This design was run with modified .lib files in place of the original ASAP7 PDK's. Gate delays, capacitances and power were changed (see the excerpt below), so these are not the results of the original ASAP7. The PDK's .lef, .gds and wire RC files are unchanged.

**config.mk**
```make
export PLATFORM = asap7
export DESIGN_NAME = sensor_frame_tx
export DESIGN_NICKNAME = d
export VERILOG_FILES = /design/src/rtl/sensor_frame_tx.sv
export SDC_FILE = /design/constraint.sdc
export NUM_CORES = 1
export LEC_CHECK = 0
export ABC_AREA = 1
export BUFFER_PORTS_ARGS = -buffer_cell BUFx4_ASAP7_75t_R
export CAP_MARGIN = 20
export CORE_ASPECT_RATIO = 1.5
export CORE_MARGIN = 2.5
export CORE_UTILIZATION = 64
export CORNER = TC
export DETAILED_ROUTE_END_ITERATION = 10
export PLACE_DENSITY = 0.92
export SYNTH_ARGS = -nofsm -noshare
export SYNTH_HDL_FRONTEND = slang
export SYNTH_SLANG_ARGS = --single-unit
export TC_NLDM_LIB_FILES = /design/modified/asap7sc7p5t_AO_RVT_TT_nldm_211120.lib /design/modified/asap7sc7p5t_INVBUF_RVT_TT_nldm_220122.lib /design/modified/asap7sc7p5t_OA_RVT_TT_nldm_211120.lib /design/modified/asap7sc7p5t_SIMPLE_RVT_TT_nldm_211120.lib /design/modified/asap7sc7p5t_SEQ_RVT_TT_nldm_220123.lib
```
**constraint.sdc**
```tcl
# times in ps, capacitances in fF
create_clock -name clk -period 680 [get_ports clk]
set_input_delay 136 -clock clk [delete_from_list [all_inputs] [get_ports clk]]
set_output_delay 136 -clock clk [all_outputs]
set_load 0.5 [all_outputs]
```
**src/rtl/sensor_frame_tx.sv**
```systemverilog
// sensor_frame_tx: clamps heart-rate/SpO2 samples, converts them to ASCII decimal
// with a sequential double-dabble and streams the frame "S:HHHSS\n" over valid/ready.
// Optional build macro: FRAME_CHECKSUM_EN inserts the XOR of bytes 0-6 as two
// uppercase ASCII hex digits before the newline (10-byte frame instead of 8).
// Ports:
//   clk, rst                 clock, synchronous active-high reset
//   sample_tick              request to build and send one frame
//   heart_rate[15:0], spo2   raw samples (bpm, percent)
//   tx_data, tx_valid        frame byte stream to the UART
//   tx_ready                 UART accepts the current byte
//   busy                     frame being converted or sent
//   frame_done               high in the cycle the last byte transfers
//   frame_drop               pulse for a tick ignored while busy
//   sat                      either input of the current frame was clamped
module sensor_frame_tx #(
    parameter logic [7:0] CMD_CHAR = 8'h53,
    parameter int         HR_MAX   = 999,
    parameter int         SPO2_MAX = 99
) (
    input  logic        clk,
    input  logic        rst,
    input  logic        sample_tick,
    input  logic [15:0] heart_rate,
    input  logic [7:0]  spo2,
    output logic [7:0]  tx_data,
    output logic        tx_valid,
    input  logic        tx_ready,
    output logic        busy,
    output logic        frame_done,
    output logic        frame_drop,
    output logic        sat
);
`ifdef FRAME_CHECKSUM_EN
    localparam logic [3:0] LAST = 4'd9;
`else
    localparam logic [3:0] LAST = 4'd7;
`endif
    localparam logic [15:0] HR_LIM = 16'(HR_MAX);
    localparam logic [7:0]  SP_LIM = 8'(SPO2_MAX);

    typedef enum logic [1:0] {IDLE, CONV, SEND} state_t;

    state_t      r_state, w_state_nx;
    logic [9:0]  r_hr_sh, r_sp_sh;
    logic [11:0] r_hr_bcd, w_hr_adj;
    logic [7:0]  r_sp_bcd, w_sp_adj;
    logic [3:0]  r_cnt, r_idx, w_nidx;
    logic        r_valid, r_drop, r_sat;
    logic [7:0]  r_data;
    logic        w_hr_hi, w_sp_hi, w_start, w_conv_end, w_xfer, w_last;
    logic [9:0]  w_hr_c;
    logic [6:0]  w_sp_c;
    logic [7:0]  w_bytes [16];
`ifdef FRAME_CHECKSUM_EN
    logic [7:0]  w_cs;

    function automatic logic [7:0] hex(input logic [3:0] n);
        return n < 4'd10 ? {4'h3, n} : 8'h37 + {4'h0, n};
    endfunction
`endif

    function automatic logic [3:0] dd(input logic [3:0] n);
        return n >= 4'd5 ? n + 4'd3 : n;
    endfunction

    assign w_hr_hi    = heart_rate > HR_LIM;
    assign w_sp_hi    = spo2 > SP_LIM;
    assign w_hr_c     = w_hr_hi ? HR_LIM[9:0] : heart_rate[9:0];
    assign w_sp_c     = w_sp_hi ? SP_LIM[6:0] : spo2[6:0];
    assign w_hr_adj   = {dd(r_hr_bcd[11:8]), dd(r_hr_bcd[7:4]), dd(r_hr_bcd[3:0])};
    assign w_sp_adj   = {dd(r_sp_bcd[7:4]), dd(r_sp_bcd[3:0])};
    assign w_start    = (r_state == IDLE) && sample_tick;
    assign w_conv_end = (r_state == CONV) && (r_cnt == 4'd9);
    assign w_xfer     = r_valid && tx_ready;
    assign w_last     = w_xfer && (r_idx == LAST);
    assign w_nidx     = r_idx + 4'd1;

    always_ff @(posedge clk) begin
        r_state <= rst ? IDLE : w_state_nx;
    end

    always_comb begin
        w_state_nx = r_state;
        case (r_state)
            IDLE:    w_state_nx = sample_tick ? CONV : IDLE;
            CONV:    w_state_nx = w_conv_end ? SEND : CONV;
            SEND:    w_state_nx = w_last ? IDLE : SEND;
            default: w_state_nx = IDLE;
        endcase
    end

    // Digits are < 10, so ASCII is just the nibble under a 0x3 high nibble.
    always_comb begin
        for (int k = 0; k < 16; k++) w_bytes[k] = 8'h00;
        w_bytes[0] = CMD_CHAR;
        w_bytes[1] = 8'h3A;
        w_bytes[2] = {4'h3, r_hr_bcd[11:8]};
        w_bytes[3] = {4'h3, r_hr_bcd[7:4]};
        w_bytes[4] = {4'h3, r_hr_bcd[3:0]};
        w_bytes[5] = {4'h3, r_sp_bcd[7:4]};
        w_bytes[6] = {4'h3, r_sp_bcd[3:0]};
`ifdef FRAME_CHECKSUM_EN
        w_cs = w_bytes[0] ^ w_bytes[1] ^ w_bytes[2] ^ w_bytes[3] ^ w_bytes[4] ^ w_bytes[5] ^ w_bytes[6];
        w_bytes[7] = hex(w_cs[7:4]);
        w_bytes[8] = hex(w_cs[3:0]);
        w_bytes[9] = 8'h0A;
`else
        w_bytes[7] = 8'h0A;
`endif
    end

    always_ff @(posedge clk) begin
        if (rst) begin
            r_hr_sh  <= '0;
            r_sp_sh  <= '0;
            r_hr_bcd <= '0;
            r_sp_bcd <= '0;
            r_cnt    <= '0;
            r_idx    <= '0;
            r_valid  <= 1'b0;
            r_data   <= 8'h00;
            r_drop   <= 1'b0;
            r_sat    <= 1'b0;
        end else begin
            r_drop <= sample_tick && (r_state != IDLE);
            if (w_start) begin
                r_hr_sh  <= w_hr_c;
                r_sp_sh  <= {3'b000, w_sp_c};
                r_hr_bcd <= '0;
                r_sp_bcd <= '0;
                r_cnt    <= '0;
                r_sat    <= w_hr_hi || w_sp_hi;
            end
            // Both conversions share one counter; the shift-out pulls the next
            // binary MSB into the adjusted BCD digits.
            if (r_state == CONV) begin
                {r_hr_bcd, r_hr_sh} <= {w_hr_adj, r_hr_sh} << 1;
                {r_sp_bcd, r_sp_sh} <= {w_sp_adj, r_sp_sh} << 1;
                r_cnt <= r_cnt + 4'd1;
            end
            if (w_conv_end) begin
                r_valid <= 1'b1;
                r_data  <= CMD_CHAR;
                r_idx   <= '0;
            end
            // Data only moves on a transfer, so it holds through stalls.
            if (w_xfer) begin
                r_idx   <= w_nidx;
                r_data  <= w_bytes[w_nidx];
                r_valid <= !w_last;
            end
        end
    end

    assign tx_data    = r_data;
    assign tx_valid   = r_valid;
    assign busy       = r_state != IDLE;
    assign frame_done = w_last;
    assign frame_drop = r_drop;
    assign sat        = r_sat;
endmodule

```
**asap7_excerpts/config.mk**
```make
# Excerpt of asap7/config.mk
# A value set with ?= is a default, which the design's own settings replace.
export DONT_USE_CELLS          = *x1p*_ASAP7* *xp*_ASAP7*
export DONT_USE_CELLS          += SDF* ICG*
export IO_PLACER_H             ?= M4
export IO_PLACER_V             ?= M5
export PLACE_DENSITY ?= 0.60
export MIN_ROUTING_LAYER       ?= M2
export MIN_CLK_ROUTING_LAYER   ?= M4
export MAX_ROUTING_LAYER       ?= M7
```
**asap7_excerpts/tech.lef**
```lef
# Excerpt of asap7/lef/asap7_tech_1x_201209.lef
LAYER M2
  TYPE ROUTING ;
  DIRECTION HORIZONTAL ;
  WIDTH 0.018 ;
  PITCH 0.045 0.036 ;
END M2
LAYER M3
  TYPE ROUTING ;
  DIRECTION VERTICAL ;
  PITCH 0.036 ;
  WIDTH 0.018 ;
END M3
LAYER M4
  TYPE ROUTING ;
  DIRECTION HORIZONTAL ;
  PITCH 0.048 ;
  WIDTH 0.024 ;
END M4
LAYER M5
  TYPE ROUTING ;
  DIRECTION VERTICAL ;
  PITCH 0.048 ;
  WIDTH 0.024 ;
END M5
LAYER M6
  TYPE ROUTING ;
  DIRECTION HORIZONTAL ;
  PITCH 0.064 ;
  WIDTH 0.032 ;
END M6
LAYER M7
  TYPE ROUTING ;
  DIRECTION VERTICAL ;
  PITCH 0.064 ;
  WIDTH 0.032 ;
  TYPE ROUTING ;
  DIRECTION VERTICAL ;
END M7
# Excerpt of asap7/lef/asap7sc7p5t_28_R_1x_220121a.lef
SITE asap7sc7p5t
  CLASS CORE ;
  SIZE 0.054 BY 0.270 ;
END asap7sc7p5t
```
**asap7_excerpts/setRC.tcl**
```tcl
# Excerpt of asap7/setRC.tcl
# kohm/um and fF/um, for estimates until the routed wires are extracted.
set_layer_rc -layer M2 -resistance 4.62311E-02 -capacitance 1.84542E-01
set_layer_rc -layer M3 -resistance 3.63251E-02 -capacitance 1.53955E-01
set_layer_rc -layer M4 -resistance 2.03083E-02 -capacitance 1.89434E-01
set_layer_rc -layer M5 -resistance 1.93005E-02 -capacitance 1.71593E-01
set_layer_rc -layer M6 -resistance 1.18619E-02 -capacitance 1.76146E-01
set_layer_rc -layer M7 -resistance 1.25311E-02 -capacitance 1.47030E-01
set_wire_rc -signal -resistance 3.23151E-02 -capacitance 1.73323E-01
set_wire_rc -clock -resistance 5.13971E-02 -capacitance 1.44549E-01
```
**asap7_excerpts/modified/cells.lib**
```liberty
/* Modified .lib (not the original ASAP7 values) */
/* Excerpt of the modified library that the flow read. Cells: for some kinds of gate, the type with
   the most instances after synthesis of the first run. Some cells of the worst setup path after
   layout of the first run are included. Delay tables are given for some arcs of that path, cut to
   the rows and columns near its slews and loads. Further tables are examples, with their first few
   index points only. All files have the units and conditions of the first. Other cells, attributes
   and tables are omitted. */
/* /design/modified/asap7sc7p5t_AO_RVT_TT_nldm_211120.lib (modified) */
library (asap7sc7p5t_AO_RVT_TT_nldm_211120) {
  delay_model : table_lookup;
  capacitive_load_unit (1,ff);
  leakage_power_unit : "1pW";
  time_unit : "1ps";
  voltage_unit : "1V";
  input_threshold_pct_fall : 50;
  input_threshold_pct_rise : 50;
  nom_voltage : 0.7;
  output_threshold_pct_fall : 50;
  output_threshold_pct_rise : 50;
  slew_lower_threshold_pct_fall : 10;
  slew_lower_threshold_pct_rise : 10;
  slew_upper_threshold_pct_fall : 90;
  slew_upper_threshold_pct_rise : 90;
  lu_table_template (delay_template_7x7_x1) {
    variable_1 : input_net_transition;
    variable_2 : total_output_net_capacitance;
  }
  power_lut_template (power_template_7x7_x1) {
    variable_1 : input_transition_time;
    variable_2 : total_output_net_capacitance;
  }
  cell (AOI21x1_ASAP7_75t_R) {
    area : 0.11664;
    leakage_power () {
      value : 128.229;
    }
    pin (Y) {
      direction : output;
      function : "(!A1 * !B) + (!A2 * !B)";
      timing () {
        related_pin : "A1";
        timing_sense : negative_unate;
        timing_type : combinational;
        cell_rise (delay_template_7x7_x1) {
          index_1 ("5, 10, 20");
          index_2 ("0.36, 0.72, 1.44");
          values ( \
            "9.62207, 11.4215, 14.8791", \
            "11.0908, 12.8732, 16.3515", \
            "13.2822, 15.4279, 19.2932" \
          );
        }
      }
      internal_power () {
        related_pin : "B";
        when : "(!A1 * !A2)";
        rise_power (power_template_7x7_x1) {
          index_1 ("5, 10, 20");
          index_2 ("0.36, 0.72");
          values ( \
            "0.18517, 0.188051", \
            "0.180976, 0.184559", \
            "0.180785, 0.18074" \
          );
        }
      }
    }
    pin (A1) {
      direction : input;
      capacitance : 1.12365;
    }
    pin (A2) {
      direction : input;
      capacitance : 0.972922;
    }
    pin (B) {
      direction : input;
      capacitance : 1.14571;
    }
  }
}
/* /design/modified/asap7sc7p5t_INVBUF_RVT_TT_nldm_220122.lib (modified) */
library (asap7sc7p5t_INVBUF_RVT_TT_nldm_211120) {
  lu_table_template (delay_template_7x7_x1) {
    variable_1 : input_net_transition;
    variable_2 : total_output_net_capacitance;
  }
  cell (BUFx2_ASAP7_75t_R) {
    area : 0.0729;
    leakage_power () {
      value : 136.426;
    }
    pin (Y) {
      direction : output;
      function : "A";
    }
    pin (A) {
      direction : input;
      capacitance : 0.502222;
    }
  }
  cell (BUFx4_ASAP7_75t_R) {
    area : 0.10206;
    pin (Y) {
      direction : output;
      function : "A";
      timing () {
        related_pin : "A";
        timing_sense : positive_unate;
        timing_type : combinational;
        cell_fall (delay_template_7x7_x1) {
          index_1 ("20, 40");
          index_2 ("2.88, 5.76, 11.52");
          values ( \
            "37.1375, 41.43, 48.4418", \
            "45.9157, 50.2029, 57.2024" \
          );
        }
      }
    }
    pin (A) {
      direction : input;
      capacitance : 0.506426;
    }
  }
  cell (INVx1_ASAP7_75t_R) {
    area : 0.04374;
    leakage_power () {
      value : 53.7167;
    }
    pin (Y) {
      direction : output;
      function : "!A";
      timing () {
        related_pin : "A";
        timing_sense : negative_unate;
        timing_type : combinational;
        cell_fall (delay_template_7x7_x1) {
          index_1 ("5, 10, 20, 40, 80, 160");
          index_2 ("1.44, 2.88, 5.76");
          values ( \
            "10.7472, 16.74, 28.7023", \
            "13.0043, 18.9911, 30.911", \
            "17.1191, 23.5542, 35.4522", \
            "22.8129, 31.4665, 44.8627", \
            "30.3589, 42.4916, 60.3424", \
            "39.9858, 56.7878, 81.5722" \
          );
        }
      }
    }
    pin (A) {
      direction : input;
      capacitance : 0.663323;
    }
  }
}
/* /design/modified/asap7sc7p5t_OA_RVT_TT_nldm_211120.lib (modified) */
library (asap7sc7p5t_OA_RVT_TT_nldm_211120) {
  lu_table_template (delay_template_7x7_x1) {
    variable_1 : input_net_transition;
    variable_2 : total_output_net_capacitance;
  }
  cell (OA21x2_ASAP7_75t_R) {
    area : 0.10206;
    leakage_power () {
      value : 126.254;
    }
    pin (Y) {
      direction : output;
      function : "(A1 * B) + (A2 * B)";
      timing () {
        related_pin : "A1";
        timing_sense : positive_unate;
        timing_type : combinational;
        cell_rise (delay_template_7x7_x1) {
          index_1 ("5, 10, 20");
          index_2 ("1.44, 2.88");
          values ( \
            "23.3487, 27.4311", \
            "25.0323, 29.1119", \
            "28.6966, 32.7143" \
          );
        }
      }
    }
    pin (A1) {
      direction : input;
      capacitance : 0.654527;
    }
    pin (A2) {
      direction : input;
      capacitance : 0.690171;
    }
    pin (B) {
      direction : input;
      capacitance : 0.675732;
    }
  }
}
/* /design/modified/asap7sc7p5t_SIMPLE_RVT_TT_nldm_211120.lib (modified) */
library (asap7sc7p5t_SIMPLE_RVT_TT_nldm_211120) {
  lu_table_template (delay_template_7x7_x1) {
    variable_1 : input_net_transition;
    variable_2 : total_output_net_capacitance;
  }
  power_lut_template (power_template_7x7_x1) {
    variable_1 : input_transition_time;
    variable_2 : total_output_net_capacitance;
  }
  cell (AND2x2_ASAP7_75t_R) {
    area : 0.08748;
    leakage_power () {
      value : 148.288;
    }
    pin (Y) {
      direction : output;
      function : "(A * B)";
      timing () {
        related_pin : "A";
        timing_sense : positive_unate;
        timing_type : combinational;
        cell_rise (delay_template_7x7_x1) {
          index_1 ("5, 10, 20");
          index_2 ("1.44, 2.88, 5.76");
          values ( \
            "20.7989, 24.6342, 31.2977", \
            "22.0954, 25.9191, 32.6082", \
            "24.5663, 28.3835, 35.0556" \
          );
        }
      }
    }
    pin (A) {
      direction : input;
      capacitance : 0.575158;
    }
    pin (B) {
      direction : input;
      capacitance : 0.626323;
    }
  }
  cell (NAND2x1_ASAP7_75t_R) {
    area : 0.08748;
    leakage_power () {
      value : 86.6737;
    }
    pin (Y) {
      direction : output;
      function : "(!A) + (!B)";
      timing () {
        related_pin : "A";
        timing_sense : negative_unate;
        timing_type : combinational;
        cell_rise (delay_template_7x7_x1) {
          index_1 ("40, 80");
          index_2 ("1.44, 2.88");
          values ( \
            "22.0287, 27.9663", \
            "30.3173, 38.2383" \
          );
        }
      }
    }
    pin (A) {
      direction : input;
      capacitance : 1.04959;
    }
    pin (B) {
      direction : input;
      capacitance : 1.04975;
    }
  }
  cell (NOR2x1_ASAP7_75t_R) {
    area : 0.08748;
    leakage_power () {
      value : 82.8834;
    }
    pin (Y) {
      direction : output;
      function : "(!A * !B)";
      timing () {
        related_pin : "A";
        timing_sense : negative_unate;
        timing_type : combinational;
        cell_rise (delay_template_7x7_x1) {
          index_1 ("5, 10");
          index_2 ("0.72, 1.44, 2.88");
          values ( \
            "6.93212, 9.02769, 13.156", \
            "8.05518, 10.1673, 14.3171" \
          );
        }
      }
      internal_power () {
        related_pin : "B";
        rise_power (power_template_7x7_x1) {
          index_1 ("5, 10, 20");
          index_2 ("0.72, 1.44, 2.88");
          values ( \
            "0.266855, 0.272085, 0.275843", \
            "0.258394, 0.266442, 0.268674", \
            "0.252585, 0.256873, 0.261638" \
          );
        }
      }
    }
    pin (A) {
      direction : input;
      capacitance : 1.23167;
    }
    pin (B) {
      direction : input;
      capacitance : 1.25113;
    }
  }
  cell (OR3x1_ASAP7_75t_R) {
    area : 0.08748;
    leakage_power () {
      value : 108.665;
    }
    pin (Y) {
      direction : output;
      function : "(A) + (B) + (C)";
      timing () {
        related_pin : "A";
        timing_sense : positive_unate;
        timing_type : combinational;
        cell_rise (delay_template_7x7_x1) {
          index_1 ("20, 40, 80");
          index_2 ("0.72, 1.44");
          values ( \
            "12.6773, 14.8513", \
            "15.3617, 17.5894", \
            "18.8407, 21.1022" \
          );
        }
      }
    }
    pin (A) {
      direction : input;
      capacitance : 0.567849;
    }
    pin (B) {
      direction : input;
      capacitance : 0.53094;
    }
    pin (C) {
      direction : input;
      capacitance : 0.531214;
    }
  }
  cell (TIELOx1_ASAP7_75t_R) {
    area : 0.04374;
    leakage_power () {
      value : 1.42381;
    }
    pin (L) {
      direction : output;
      function : "0";
    }
  }
  cell (XOR2x2_ASAP7_75t_R) {
    area : 0.16038;
    leakage_power () {
      value : 236.902;
    }
    pin (Y) {
      direction : output;
      function : "(A * !B) + (!A * B)";
      timing () {
        related_pin : "A";
        timing_sense : positive_unate;
        timing_type : combinational;
        when : "!B";
        cell_rise (delay_template_7x7_x1) {
          index_1 ("5, 10");
          index_2 ("1.44, 2.88");
          values ( \
            "15.0063, 17.5513", \
            "15.7921, 18.3354" \
          );
        }
      }
    }
    pin (A) {
      direction : input;
      capacitance : 1.19709;
    }
    pin (B) {
      direction : input;
      capacitance : 1.26364;
    }
  }
}
/* /design/modified/asap7sc7p5t_SEQ_RVT_TT_nldm_220123.lib (modified) */
library (asap7sc7p5t_SEQ_RVT_TT_nldm_220123) {
  lu_table_template (delay_template_7x7) {
    variable_1 : input_net_transition;
    variable_2 : total_output_net_capacitance;
  }
  power_lut_template (passive_power_template_7x1) {
    variable_1 : input_transition_time;
  }
  cell (DFFHQNx1_ASAP7_75t_R) {
    area : 0.2916;
    leakage_power () {
      value : 142.437;
    }
    pin (QN) {
      direction : output;
      function : "IQN";
      timing () {
        related_pin : "CLK";
        timing_sense : non_unate;
        timing_type : rising_edge;
        cell_rise (delay_template_7x7) {
          index_1 ("10, 20, 40, 80");
          index_2 ("11.52, 23.04");
          values ( \
            "78.6947, 115.213", \
            "81.3024, 117.824", \
            "85.6368, 122.146", \
            "91.5824, 128.094" \
          );
        }
      }
    }
    pin (CLK) {
      direction : input;
      capacitance : 0.659883;
      internal_power () {
        when : "(!D * !QN)";
        fall_power (passive_power_template_7x1) {
          index_1 ("5, 10, 20");
          values ( \
            "0.59679, 0.593221, 0.587086" \
          );
        }
      }
    }
    pin (D) {
      direction : input;
      capacitance : 0.776763;
    }
    ff (IQN,IQNN) {
      clocked_on : "CLK";
      next_state : "!D";
    }
  }
}
```
Results with the modified .lib:
Use of the excerpt's cells after synthesis of the first run
{"cell_type": "NOR2x1", "n": 106, "area_um2": 9.273}
{"cell_type": "INVx1", "n": 61, "area_um2": 2.668}
{"cell_type": "DFFHQNx1", "n": 60, "area_um2": 17.496}
{"cell_type": "NAND2x1", "n": 31, "area_um2": 2.712}
{"cell_type": "AOI21x1", "n": 26, "area_um2": 3.033}
{"cell_type": "OR3x1", "n": 14, "area_um2": 1.225}
{"cell_type": "BUFx2", "n": 14, "area_um2": 1.021}
{"cell_type": "XOR2x2", "n": 13, "area_um2": 2.085}
{"cell_type": "OA21x2", "n": 13, "area_um2": 1.327}
{"cell_type": "AND2x2", "n": 9, "area_um2": 0.787}
{"cell_type": "TIELOx1", "n": 1, "area_um2": 0.044}
{"cell_type": "types not in the excerpt (24)", "n": 102, "area_um2": 12.801}
{"cell_type": "total", "n": 450, "area_um2": 54.471}

Worst setup path after layout of the first run, arc by arc
Loads are pin plus wire capacitance. Wire resistance can move a delay away from a plain table lookup.
{"block": "layout_launch", "kind": "reg2out", "launch_clock_arrival_ps": 75.9}
{"cell_type": "DFFHQNx1", "arc": "CLK to QN", "edges": "rise to rise", "wire_delay_in_ps": 0.0, "input_slew_ps": 30.1, "fanout": 12, "load_fF": 13.59, "cell_delay_ps": 89.0, "t_out_ps": 164.9}
{"cell_type": "INVx1", "arc": "A to Y", "edges": "rise to fall", "wire_delay_in_ps": 0.7, "input_slew_ps": 105.8, "fanout": 4, "load_fF": 4.64, "cell_delay_ps": 59.2, "t_out_ps": 224.7}
{"cell_type": "NAND2x1", "arc": "A to Y", "edges": "fall to rise", "wire_delay_in_ps": 0.4, "input_slew_ps": 73.9, "fanout": 3, "load_fF": 2.49, "cell_delay_ps": 34.6, "t_out_ps": 259.7}
{"cell_type": "OR3x1", "arc": "A to Y", "edges": "rise to rise", "wire_delay_in_ps": 0.1, "input_slew_ps": 37.4, "fanout": 1, "load_fF": 0.81, "cell_delay_ps": 15.3, "t_out_ps": 275.1}
{"cell_type": "INVx1", "arc": "A to Y", "edges": "rise to fall", "wire_delay_in_ps": 0.1, "input_slew_ps": 8.1, "fanout": 3, "load_fF": 2.34, "cell_delay_ps": 15.8, "t_out_ps": 290.9}
{"cell_type": "BUFx4", "arc": "A to Y", "edges": "fall to fall", "wire_delay_in_ps": 0.2, "input_slew_ps": 23.8, "fanout": 1, "load_fF": 0.76, "cell_delay_ps": 35.6, "t_out_ps": 326.8}
{"block": "layout_capture", "t_arrival_ps": 326.9, "t_required_ps": 544.0, "slack_ps": 217.1}

Results with the modified .lib:
==> results of run 1 <==
[final cells by class]
class	count	area, um2	area share, %
tap	82	2.39	3.96
multi-input combinational	297	31.7	52.4
timing repair buffer	39	3.98	6.59
tie	1	0.0437	0.0724
inverter	68	3.09	5.12
clock buffer	9	0.919	1.52
clock inverter	7	0.816	1.35
sequential	60	17.5	29.0
[cells in the final DEF, fill, tap and decap left out, drive strengths merged]
master   instances
NOR2           109
INV             74
DFFHQN          60
BUF             48
NAND2           34
AOI21           26
AOI22           15
OR3             14
NOR3            14
XOR2            13
OA21            13
AO21            10
OAI21           10
AND2             9
AND3             7
OA22             6
OR2              4
OAI22            3
OR4              2
AOI211           2
AO22             2
NAND3            2
OA211            1
AOI221           1
TIELO            1
CKINVDC          1
[registers in the layout, summed over array words and instances, names as in the netlist]
register	count
frame_drop	1
r_cnt	4
r_hr_bcd	12
r_hr_sh	10
r_idx	4
r_sp_bcd	8
r_sp_sh	10
r_state	2
sat	1
tx_data	7
tx_valid	1
[metal layers]
layer	up-vias	track usage, %	part of all wire (%)
M6	0	0	0
M7	-	0	0
M2	1849	9.18	32
M4	30	3.03	9.1
M1	1471	-	-
M5	0	2.36	4.3
M3	122	12.4	54
[kinds of logic (layout without fill, tap and decap cells)]
| kind of cell | count (synthesis) | count (layout) | share of synthesized area, % |
|---|---|---|---|
| AND/OR/NAND/NOR | 195 | 195 | 34.4 |
| AO/OA/AOI/OAI | 89 | 89 | 19.9 |
| buffers and inverters | 92 | 123 | 9.69 |
| flip-flops | 60 | 60 | 32.1 |
| XOR/XNOR | 13 | 13 | 3.83 |
| other | 1 | 1 | 0.0803 |
[worst min path at each step]
stage | slack (ps) | from | endpoint
after global routing | 57 | r_sp_sh[7]$_SDFFE_PP0P_ | r_sp_sh[8]$_SDFFE_PP0P_
after global placement | 56 | tx_data[6]$_SDFFE_PP0P_ | tx_data[6]$_SDFFE_PP0P_
final | 56 | tx_data[6]$_SDFFE_PP0P_ | tx_data[6]$_SDFFE_PP0P_
after floorplan | 53 | tx_data[6]$_SDFFE_PP0P_ | tx_data[6]$_SDFFE_PP0P_
after detailed placement | 55 | tx_data[6]$_SDFFE_PP0P_ | tx_data[6]$_SDFFE_PP0P_
after CTS | 56 | tx_data[6]$_SDFFE_PP0P_ | tx_data[6]$_SDFFE_PP0P_
[power by group through the flow]
stage	sequential (mW)	clock, mW	combinational [mW]
after floorplan	0.119	0	0.0285
after CTS	0.114	0.0768	0.0324
final	0.114	0.0759	0.0323
after global routing	0.115	0.0805	0.0339
after detailed placement	0.119	0	0.0324
after global placement	0.119	0	0.0320
[through the flow]
step | hold slack, ps | std cells | setup slack, ps | util (%) | total power [mW]
3_3_place_gp | 55.7 | 547 | 215 | 71.1 | 0.151
5_1_grt | 57.3 | 563 | 202 | 73.2 | 0.229
3_5_place_dp | 55.2 | 547 | 212 | 71.1 | 0.152
2_1_floorplan | 53.5 | 450 | 353 | - | 0.147
4_1_cts | 55.6 | 563 | 215 | 73.2 | 0.224
6_report | 55.9 | 563 | 217 | 73.2 | 0.223
==> flow_summary.toml, run 1 <==
[outcome]
status = "completed"

[worst_setup_path]
worstSetupPathType = "flop to primary output"
arrival_ps = 327
endpoint_kind = "primary output"
regToRegSetupSlack_ps = 304
crit_start = "r_idx[0]$_SDFFE_PP0P_"
r2r_end = "r_hr_sh[2]$_SDFFE_PP0P_"
crit_end = "frame_done"
r2r-start = "r_state[1]$_SDFF_PP0_"
worstRegToRegCells = 7
path_common_cell = "INVx1"
critPathTopFamily = "buffers and inverters"
crit_cells = 5
worstSetupStartpointType = "flop"
cp_max_fo = 12
crit_chain = "INVx1, NAND2x1, OR3x1, INVx1, BUFx4"
cp_slowest_cell = "DFFHQNx1"
cp_slowest_stage_delay_ps = 89
cp_num_buf_inv = 3
required_ps = 544

[sta]
max_freq_mhz = 2160
hold_violations = 0
rsz0062_at_grt = "false"
setup-tns-final_ps = 0
period_share_pct = 68.1
setup_viol = 0
skew_ps = 4.71
report.final.slew_viol_count = 0
relSlewSlack_pct = 35.9
fin_crit_ps = 463
worst_pin_slew_ps = 205

[synth]
synth_ff_type = "DFFHQNx1"
syn_area_per_cell_um2 = 0.121
synthArstFlopShare_pct = 0
ys_seq_area_share_pct = 32.1
syn_inst = 450
yosysMostFrequentCell = "NOR2x1"
synth_area_leaders = "DFFHQNx1, NOR2x1, AOI21x1"
yosysTopAreaCellShare_pct = 32.1
syn_nets = 478
yosys_warnings = 1
ys_types = 35
ys_seq_elements = 60
synthTopCellsByCount = "NOR2x1, INVx1, DFFHQNx1, NAND2x1, AOI21x1"
synth_top_area_cell = "DFFHQNx1"
syn_area_um2 = 54.5

[route]
routed-wl-m3_um = 485
drt-initial-drc-count = 96
drt_pre_antenna_iters = 2
num_vias = 3472
wl_per_cell_um = 1.59
wl_m4_um = 81
wl_um = 894
via_per_inst = 6.17
antenna_left = 0
m2_length_um = 288
drc = 0

[flow_run]
cap_violations = 0

[clock_network]
cts_tree = "built"
clockBufferDepth = 2
cts_setup_buffers = 0
cts-root-buf = "BUFx4"
htree_num_levels = 3
clock_sinks = 60
cts_buffers = 9
cts.reportedPaths.clkPinSlew_ps = 30
hold_buffers = 0
cts-resized-gates = 0
clock_latency_ps = 76

[final_layout]
nets = 504
design_area_um2 = 60.4
area_growth_pct = 10.9
drive_gt1_share_pct = 23.9
num_antenna_cells = 0
fillCellCount = 403

[floorplan]
start_util_pct = 66.0
io_pins = 41
rows = 41
fp.coreArea_um2 = 82.5
die_width_um = 12.5
fp.dieH_um = 16.3
die_area_um2 = 204

[pwr]
power_frac_seq_pct = 51.4
p_sw_share_pct = 34.1
vdd_drop_max_mv = 1.21
p_int_mw = 0.147
p_clk_share_pct = 34.1
power.density_mw_per_mm2 = 3690
p_switching_mw = 0.0760
p_leak_nw = 47.4
comb_power_share_pct = 14.5

[worst_hold_path]
holdPathStages = 1
hp-class = "flop to flop"

[place]
place_congestion = 0.532
port-buffer-count = 39
hpwlAfterDp_um = 690
placed_area_um2 = 58.7

[global_route]
grt_max_degree = 45
grt_pass1_vias = 3423
grt_pass1_wl_um = 1480
gr-total-overflow = 0
grt_usage_pct = 5.56
(Power assumes the default switching activity.)
==> run 2: changes to the inputs <==
--- a/config.mk
+++ b/config.mk
@@ -5,15 +5,15 @@
 export SDC_FILE = /design/constraint.sdc
 export NUM_CORES = 1
 export LEC_CHECK = 0
-export ABC_AREA = 1
+export ABC_AREA = 0
 export BUFFER_PORTS_ARGS = -buffer_cell BUFx4_ASAP7_75t_R
 export CAP_MARGIN = 20
 export CORE_ASPECT_RATIO = 1.5
 export CORE_MARGIN = 2.5
-export CORE_UTILIZATION = 64
+export CORE_UTILIZATION = 53
 export CORNER = TC
 export DETAILED_ROUTE_END_ITERATION = 10
-export PLACE_DENSITY = 0.92
+export PLACE_DENSITY = 0.83
 export SYNTH_ARGS = -nofsm -noshare
 export SYNTH_HDL_FRONTEND = slang
 export SYNTH_SLANG_ARGS = --single-unit
==> constraint.sdc (replaced) <==
# times in ps, capacitances in fF
create_clock -name clk -period 381 [get_ports clk]
set_input_delay 76.2 -clock clk [delete_from_list [all_inputs] [get_ports clk]]
set_output_delay 76.2 -clock clk [all_outputs]
set_load 0.5 [all_outputs]
Results with the modified .lib:
==> run 2 against run 1 <==
Net effect: cell count down 12%; clock power is 54% higher; largest power group unchanged; sequential power rose by 80%; global-route usage fell by 0.36 points; hold slack worse by 21 ps; wire length is 2.2% higher; combinational power increased by 63%.
==> flow_summary.toml, run 2 <==
[clock_network]
clock_latency_ps = 75
cts.reportedPaths.clkPinSlew_ps = 27
cts_tree = "built"
cts_buffers = 9
hold_buffers = 0
cts-root-buf = "BUFx4"
cts_setup_buffers = 0
cts-resized-gates = 0
htree_num_levels = 3
clockBufferDepth = 2
clock_sinks = 60

[final_layout]
num_antenna_cells = 0
drive_gt1_share_pct = 37.5
largest_reg_flops = 12
top_register = "r_hr_bcd"
final_cell_mix = "DFFHQNx1, OA21x2, BUFx4"
reg_top3 = "r_hr_bcd x12, r_hr_sh x10, r_sp_sh x10"
post-route-util_pct = 61.8
fillCellCount = 482
seq_area_um2 = 17.5
fin_cells = 495
multi_input_area_um2 = 27.2
layout_commonest_cell = "DFFHQNx1"
nets = 435
area_growth_pct = 10.8

[pwr]
power_frac_seq_pct = 54.6
p_leak_nw = 43.4
p_switching_mw = 0.115
p_clk_share_pct = 31.3
p_int_mw = 0.260
p_sw_share_pct = 30.7
comb_power_share_pct = 14.1
vdd_drop_max_mv = 2.64
power.density_mw_per_mm2 = 6880

[place]
hpwlAfterDp_um = 688
dp_cells = 480
place_congestion = 0.576
port-buffer-count = 39

[worst_setup_path]
endpoint_kind = "primary output"
arrival_ps = 279
required_ps = 305
cp_max_fo = 14
worstSetupPathType = "flop to primary output"
worstSetupStartpointType = "flop"

[worst_hold_path]
hp-class = "primary input to flop"

[global_route]
grt_pass1_wl_um = 1490
gr-total-overflow = 0
grt_usage_pct = 5.20
grt_max_degree = 35
grt_pass1_vias = 3229

[synth]
yosysMostFrequentCell = "DFFHQNx1"
synth_area_leaders = "DFFHQNx1, OA21x2, OR3x1"
ys_seq_elements = 60
syn_inst = 387
synth_top_area_cell = "DFFHQNx1"
syn_area_per_cell_um2 = 0.127
syn_nets = 415
synth_ff_type = "DFFHQNx1"
syn_area_um2 = 49.2
ys_seq_area_share_pct = 35.6
synthTopCellsByCount = "DFFHQNx1, OA21x2, OR3x1, BUFx2, INVx1"
yosysTopAreaCellShare_pct = 35.6
synthArstFlopShare_pct = 0
yosys_warnings = 1
ys_types = 34

[sta]
skew_ps = 4.74
max_freq_mhz = 2820
report.final.slew_viol_count = 0
setup_viol = 0
relSlewSlack_pct = 56.6
worst_pin_slew_ps = 139
period_share_pct = 93.1
rsz0062_at_grt = "false"
hold_violations = 0
fin_crit_ps = 355
setup-tns-final_ps = 0

[route]
via_per_inst = 6.87
drc = 0
drt-initial-drc-count = 103
wl_per_cell_um = 1.85
wl_um = 914
routed-wl-m3_um = 465
wl_m4_um = 93
drt_pre_antenna_iters = 2
antenna_left = 0
num_vias = 3399
m2_length_um = 321

[floorplan]
rows = 42
fp.dieH_um = 16.8
io_pins = 41
start_util_pct = 55.8
fp.coreArea_um2 = 88.2
die_width_um = 12.9
die_area_um2 = 216

[outcome]
status = "completed"

[flow_run]
cap_violations = 0
run 2: changes by cell type after synthesis, sizes merged, moves of 16 or more:
cell,change
AO21,+16
OR3,+21
INV,-40
OA21,+36
NOR2,-90
run 2: final timing paths:
| path | startpoint | endpoint | slack, ps | depth (start not counted) |
|---|---|---|---|---|
| worst max-delay path | r_idx[0]$_SDFFE_PP0P_ | frame_done | 26 | 3 |
| worst min-delay path | sample_tick | frame_drop$_SDFF_PP0_ | 34 | 2 |
| worst max register to register | r_state[0]$_SDFF_PP0_ | r_sp_sh[5]$_SDFFE_PP0P_ | 92 | 6 |
| worst min register to register | tx_data[1]$_SDFFE_PP0P_ | tx_data[1]$_SDFFE_PP0P_ | 54 | 1 |
run 2: cell families (layout without fill, tap and decap cells):
logic type                Yosys count  in the layout  synth area share, %
other                               1              1               0.0889
AOI/OAI and AO/OA                 138            138                 31.6
and+or+nand+nor                   117            117                 22.0
buffers and inverters              66             90                 9.10
xor gates and xnor gates            5              5                 1.63
DFF                                60             60                 35.6
run 2: per-layer routing:
metal	vias to the layer above	global-route usage (%)	share of wire (%)
M1	1386	-	-
M2	1836	9.67	35
M3	142	10.8	51
M4	35	2.68	10
M5	0	2.16	3.6
M6	0	0	0
M7	-	0	0
run 2: critical path, stage by stage (launching register included):
cell and delay, ps:
DFFHQNx1 76, INVx1 35, AND4x1 53, BUFx4 40
run 2: cell type report:
| class | instances | share of cell area (%) |
|---|---|---|
| Clock buffer | 9 | 1.69 |
| Clock inverter | 6 | 0.642 |
| Sequential cell | 60 | 32.1 |
| Multi-Input combinational cell | 260 | 49.9 |
| Tie cell | 1 | 0.0803 |
| Inverter | 28 | 2.30 |
| Timing Repair Buffer | 47 | 8.80 |
| Tap cell | 84 | 4.50 |
run 2: stage by stage:
| step | hold WS, ps | worst slack (ps) | instance area (um2) | power, mW |
|---|---|---|---|---|
| global placement | 54.3 | 83.0 | 53.2 | 0.266 |
| finish | 34.4 | 26.1 | 54.5 | 0.375 |
| global route | 29.5 | 13.9 | 54.5 | 0.385 |
| CTS | 32.7 | 24.2 | 54.5 | 0.376 |
| floorplan | 52.5 | 135 | 49.2 | 0.256 |
| detailed placement | 55.0 | 80.7 | 53.2 | 0.266 |
run 2: power by group through the flow:
stage | clock network [mW] | registers, mW | logic (mW)
floorplan | 0 | 0.212 | 0.0442
global placement | 0 | 0.213 | 0.0525
CTS | 0.118 | 0.205 | 0.0531
finish | 0.117 | 0.205 | 0.0528
global route | 0.125 | 0.205 | 0.0553
detailed placement | 0 | 0.213 | 0.0529
==> run 3: changes to the inputs <==
--- a/config.mk
+++ b/config.mk
@@ -9,11 +9,11 @@
 export BUFFER_PORTS_ARGS = -buffer_cell BUFx4_ASAP7_75t_R
 export CAP_MARGIN = 20
 export CORE_ASPECT_RATIO = 1.5
-export CORE_MARGIN = 2.5
-export CORE_UTILIZATION = 53
+export CORE_MARGIN = 0.5
+export CORE_UTILIZATION = 59
 export CORNER = TC
 export DETAILED_ROUTE_END_ITERATION = 10
-export PLACE_DENSITY = 0.83
+export PLACE_DENSITY = 0.87
 export SYNTH_ARGS = -nofsm -noshare
 export SYNTH_HDL_FRONTEND = slang
 export SYNTH_SLANG_ARGS = --single-unit
==> constraint.sdc (replaced) <==
# times in ps, capacitances in fF
create_clock -name clk -period 330 [get_ports clk]
set_input_delay 66 -clock clk [delete_from_list [all_inputs] [get_ports clk]]
set_output_delay 66 -clock clk [all_outputs]
set_load 0.5 [all_outputs]
Results with the modified .lib:
==> run 3 against run 2 <==
Net effect: total power grew 16%; global-route usage grew 5.6 points; utilization grew 5.1 points; non-clock buffer count grew 4; combinational power grew 16%; count of clock-buffer cells in the layout is the same; critical path type unchanged.
==> flow_summary.toml, run 3 (synthesis gave the netlist of run 2 again) <==
[final_layout]
multi_input_area_um2 = 27.2
final_cell_mix = "DFFHQNx1, OA21x2, BUFx4"
design_area_um2 = 54.8
num_antenna_cells = 0
drive_gt1_share_pct = 38.6
largest_reg_flops = 12
fillCellCount = 429
layout_commonest_cell = "DFFHQNx1"
nets = 439
seq_area_um2 = 17.5
reg_top3 = "r_hr_bcd x12, r_hr_sh x10, r_sp_sh x10"
top_register = "r_hr_bcd"
area_growth_pct = 11.4

[global_route]
grt_usage_pct = 10.9
grt_pass1_vias = 3340
grt_pass1_wl_um = 1410
busiest_layer = "M3"
m2_usage_pct = 21.3
grt_util_m4_pct = 2.54
gr-total-overflow = 0
grt_max_degree = 31
gr-usage-m3_pct = 24.5

[floorplan]
rows = 41
io_pins = 41
start_util_pct = 60.1
fp.dieH_um = 12.2
fp.coreArea_um2 = 81.9
die_width_um = 8.46
die_area_um2 = 103

[route]
via_per_inst = 7.10
drt-initial-drc-count = 61
antenna_left = 0
drt_pre_antenna_iters = 3
num_vias = 3524
drc = 0
wl_um = 850
wl_per_cell_um = 1.71

[worst_setup_path]
regToRegSetupSlack_ps = 59
crit_end = "frame_done"
crit_start = "tx_valid$_SDFFE_PP0P_"
endpoint_kind = "primary output"
worstSetupStartpointType = "flop"
cp_max_fo = 10
r2r-start = "r_state[0]$_SDFF_PP0_"
r2r_end = "r_sp_sh[5]$_SDFFE_PP0P_"
worstSetupPathType = "flop to primary output"
worstRegToRegCells = 6
arrival_ps = 252
required_ps = 264

[pwr]
p_leak_nw = 44.4
vdd_drop_max_mv = 2.79
power.density_mw_per_mm2 = 7900
total_power_mw = 0.433

[place]
port-buffer-count = 39
place_congestion = 0.566
post-place-ws_ps = 51.5
hpwlAfterDp_um = 585
placed_area_um2 = 53.2

[sta]
fin_crit_ps = 318
report.final.slew_viol_count = 0
skew_ps = 5.27
worst_slack_ps = 11.7
rsz0062_at_grt = "false"
setup_viol = 0
setup-tns-final_ps = 0
hold_violations = 0
max_freq_mhz = 3140
relSlewSlack_pct = 58.0
period_share_pct = 96.5
worst_pin_slew_ps = 134

[clock_network]
cts_tree = "built"
htree_num_levels = 3
clockBufferDepth = 2
cts_buffers = 9
clock_sinks = 60
cts-root-buf = "BUFx4"
clock_latency_ps = 75
cts.reportedPaths.clkPinSlew_ps = 27

[flow_run]
cap_violations = 0

[worst_hold_path]
hp-class = "primary input to flop"

[outcome]
status = "completed"
run 3: changes by cell type in the layout (fill, tap and decap cells not counted), sizes merged:
cell	change
BUF	+4
INV	-1
run 3: repair_timing:
action                                  in CTS  in global routing
pin swaps                                    0                  1
hold buffers                                 0                  0
resized for setup                            2                  1
endpoints found under the setup margin       1                  1
setup buffers                                0                  4
endpoints found under the hold margin        0                  0
run 3: metrics by stage:
step	utilization [%]	instances	hold slack, ps
after floorplan	-	387	52.5
after global placement	64.9	478	54.5
after detailed placement	64.9	478	55.1
after CTS	66.5	492	22.4
after global routing	66.9	496	18.5
final	66.9	496	24.1
run 3: report_power, final:
group / total (mW) / switching, mW / internal (mW)
sequential: 0.236 / 0.00572 / 0.231
clock: 0.135 / 0.0936 / 0.0415
combinational: 0.0613 / 0.0336 / 0.0276
total: 0.433 / 0.133 / 0.300
run 3: cell type report:
cell class / count / share of cell area (%)
Sequential cell: 60 / 32.0
Timing Repair Buffer: 51 / 9.39
Tie cell: 1 / 0.0798
Clock buffer: 9 / 1.68
Clock inverter: 5 / 0.585
Multi-Input combinational cell: 260 / 49.6
Tap cell: 82 / 4.36
Inverter: 28 / 2.32
run 3: worst min-delay path by stage:
stage                             from                      end  slack [ps]  cells past startpoint
2_1_floorplan  tx_data[1]$_SDFFE_PP0P_  tx_data[1]$_SDFFE_PP0P_          53                      1
4_1_cts                    sample_tick    frame_drop$_SDFF_PP0_          22                      2
3_3_place_gp   tx_data[1]$_SDFFE_PP0P_  tx_data[1]$_SDFFE_PP0P_          54                      1
5_1_grt                    sample_tick    frame_drop$_SDFF_PP0_          18                      2
3_5_place_dp   tx_data[1]$_SDFFE_PP0P_  tx_data[1]$_SDFFE_PP0P_          55                      1
6_report                   sample_tick    frame_drop$_SDFF_PP0_          24                      2
run 3: worst max-delay path: stages (launching register included):
cell	delay [ps]
DFFHQNx1	48
INVx2	19
AND2x4	31
AND4x2	46
BUFx4	32
run 3: routing by layer:
layer	part of all wire, %	wire (um)
M7	0	0
M6	0	0
M5	2.6	22
M4	6.1	52
M3	56	478
M2	35	296
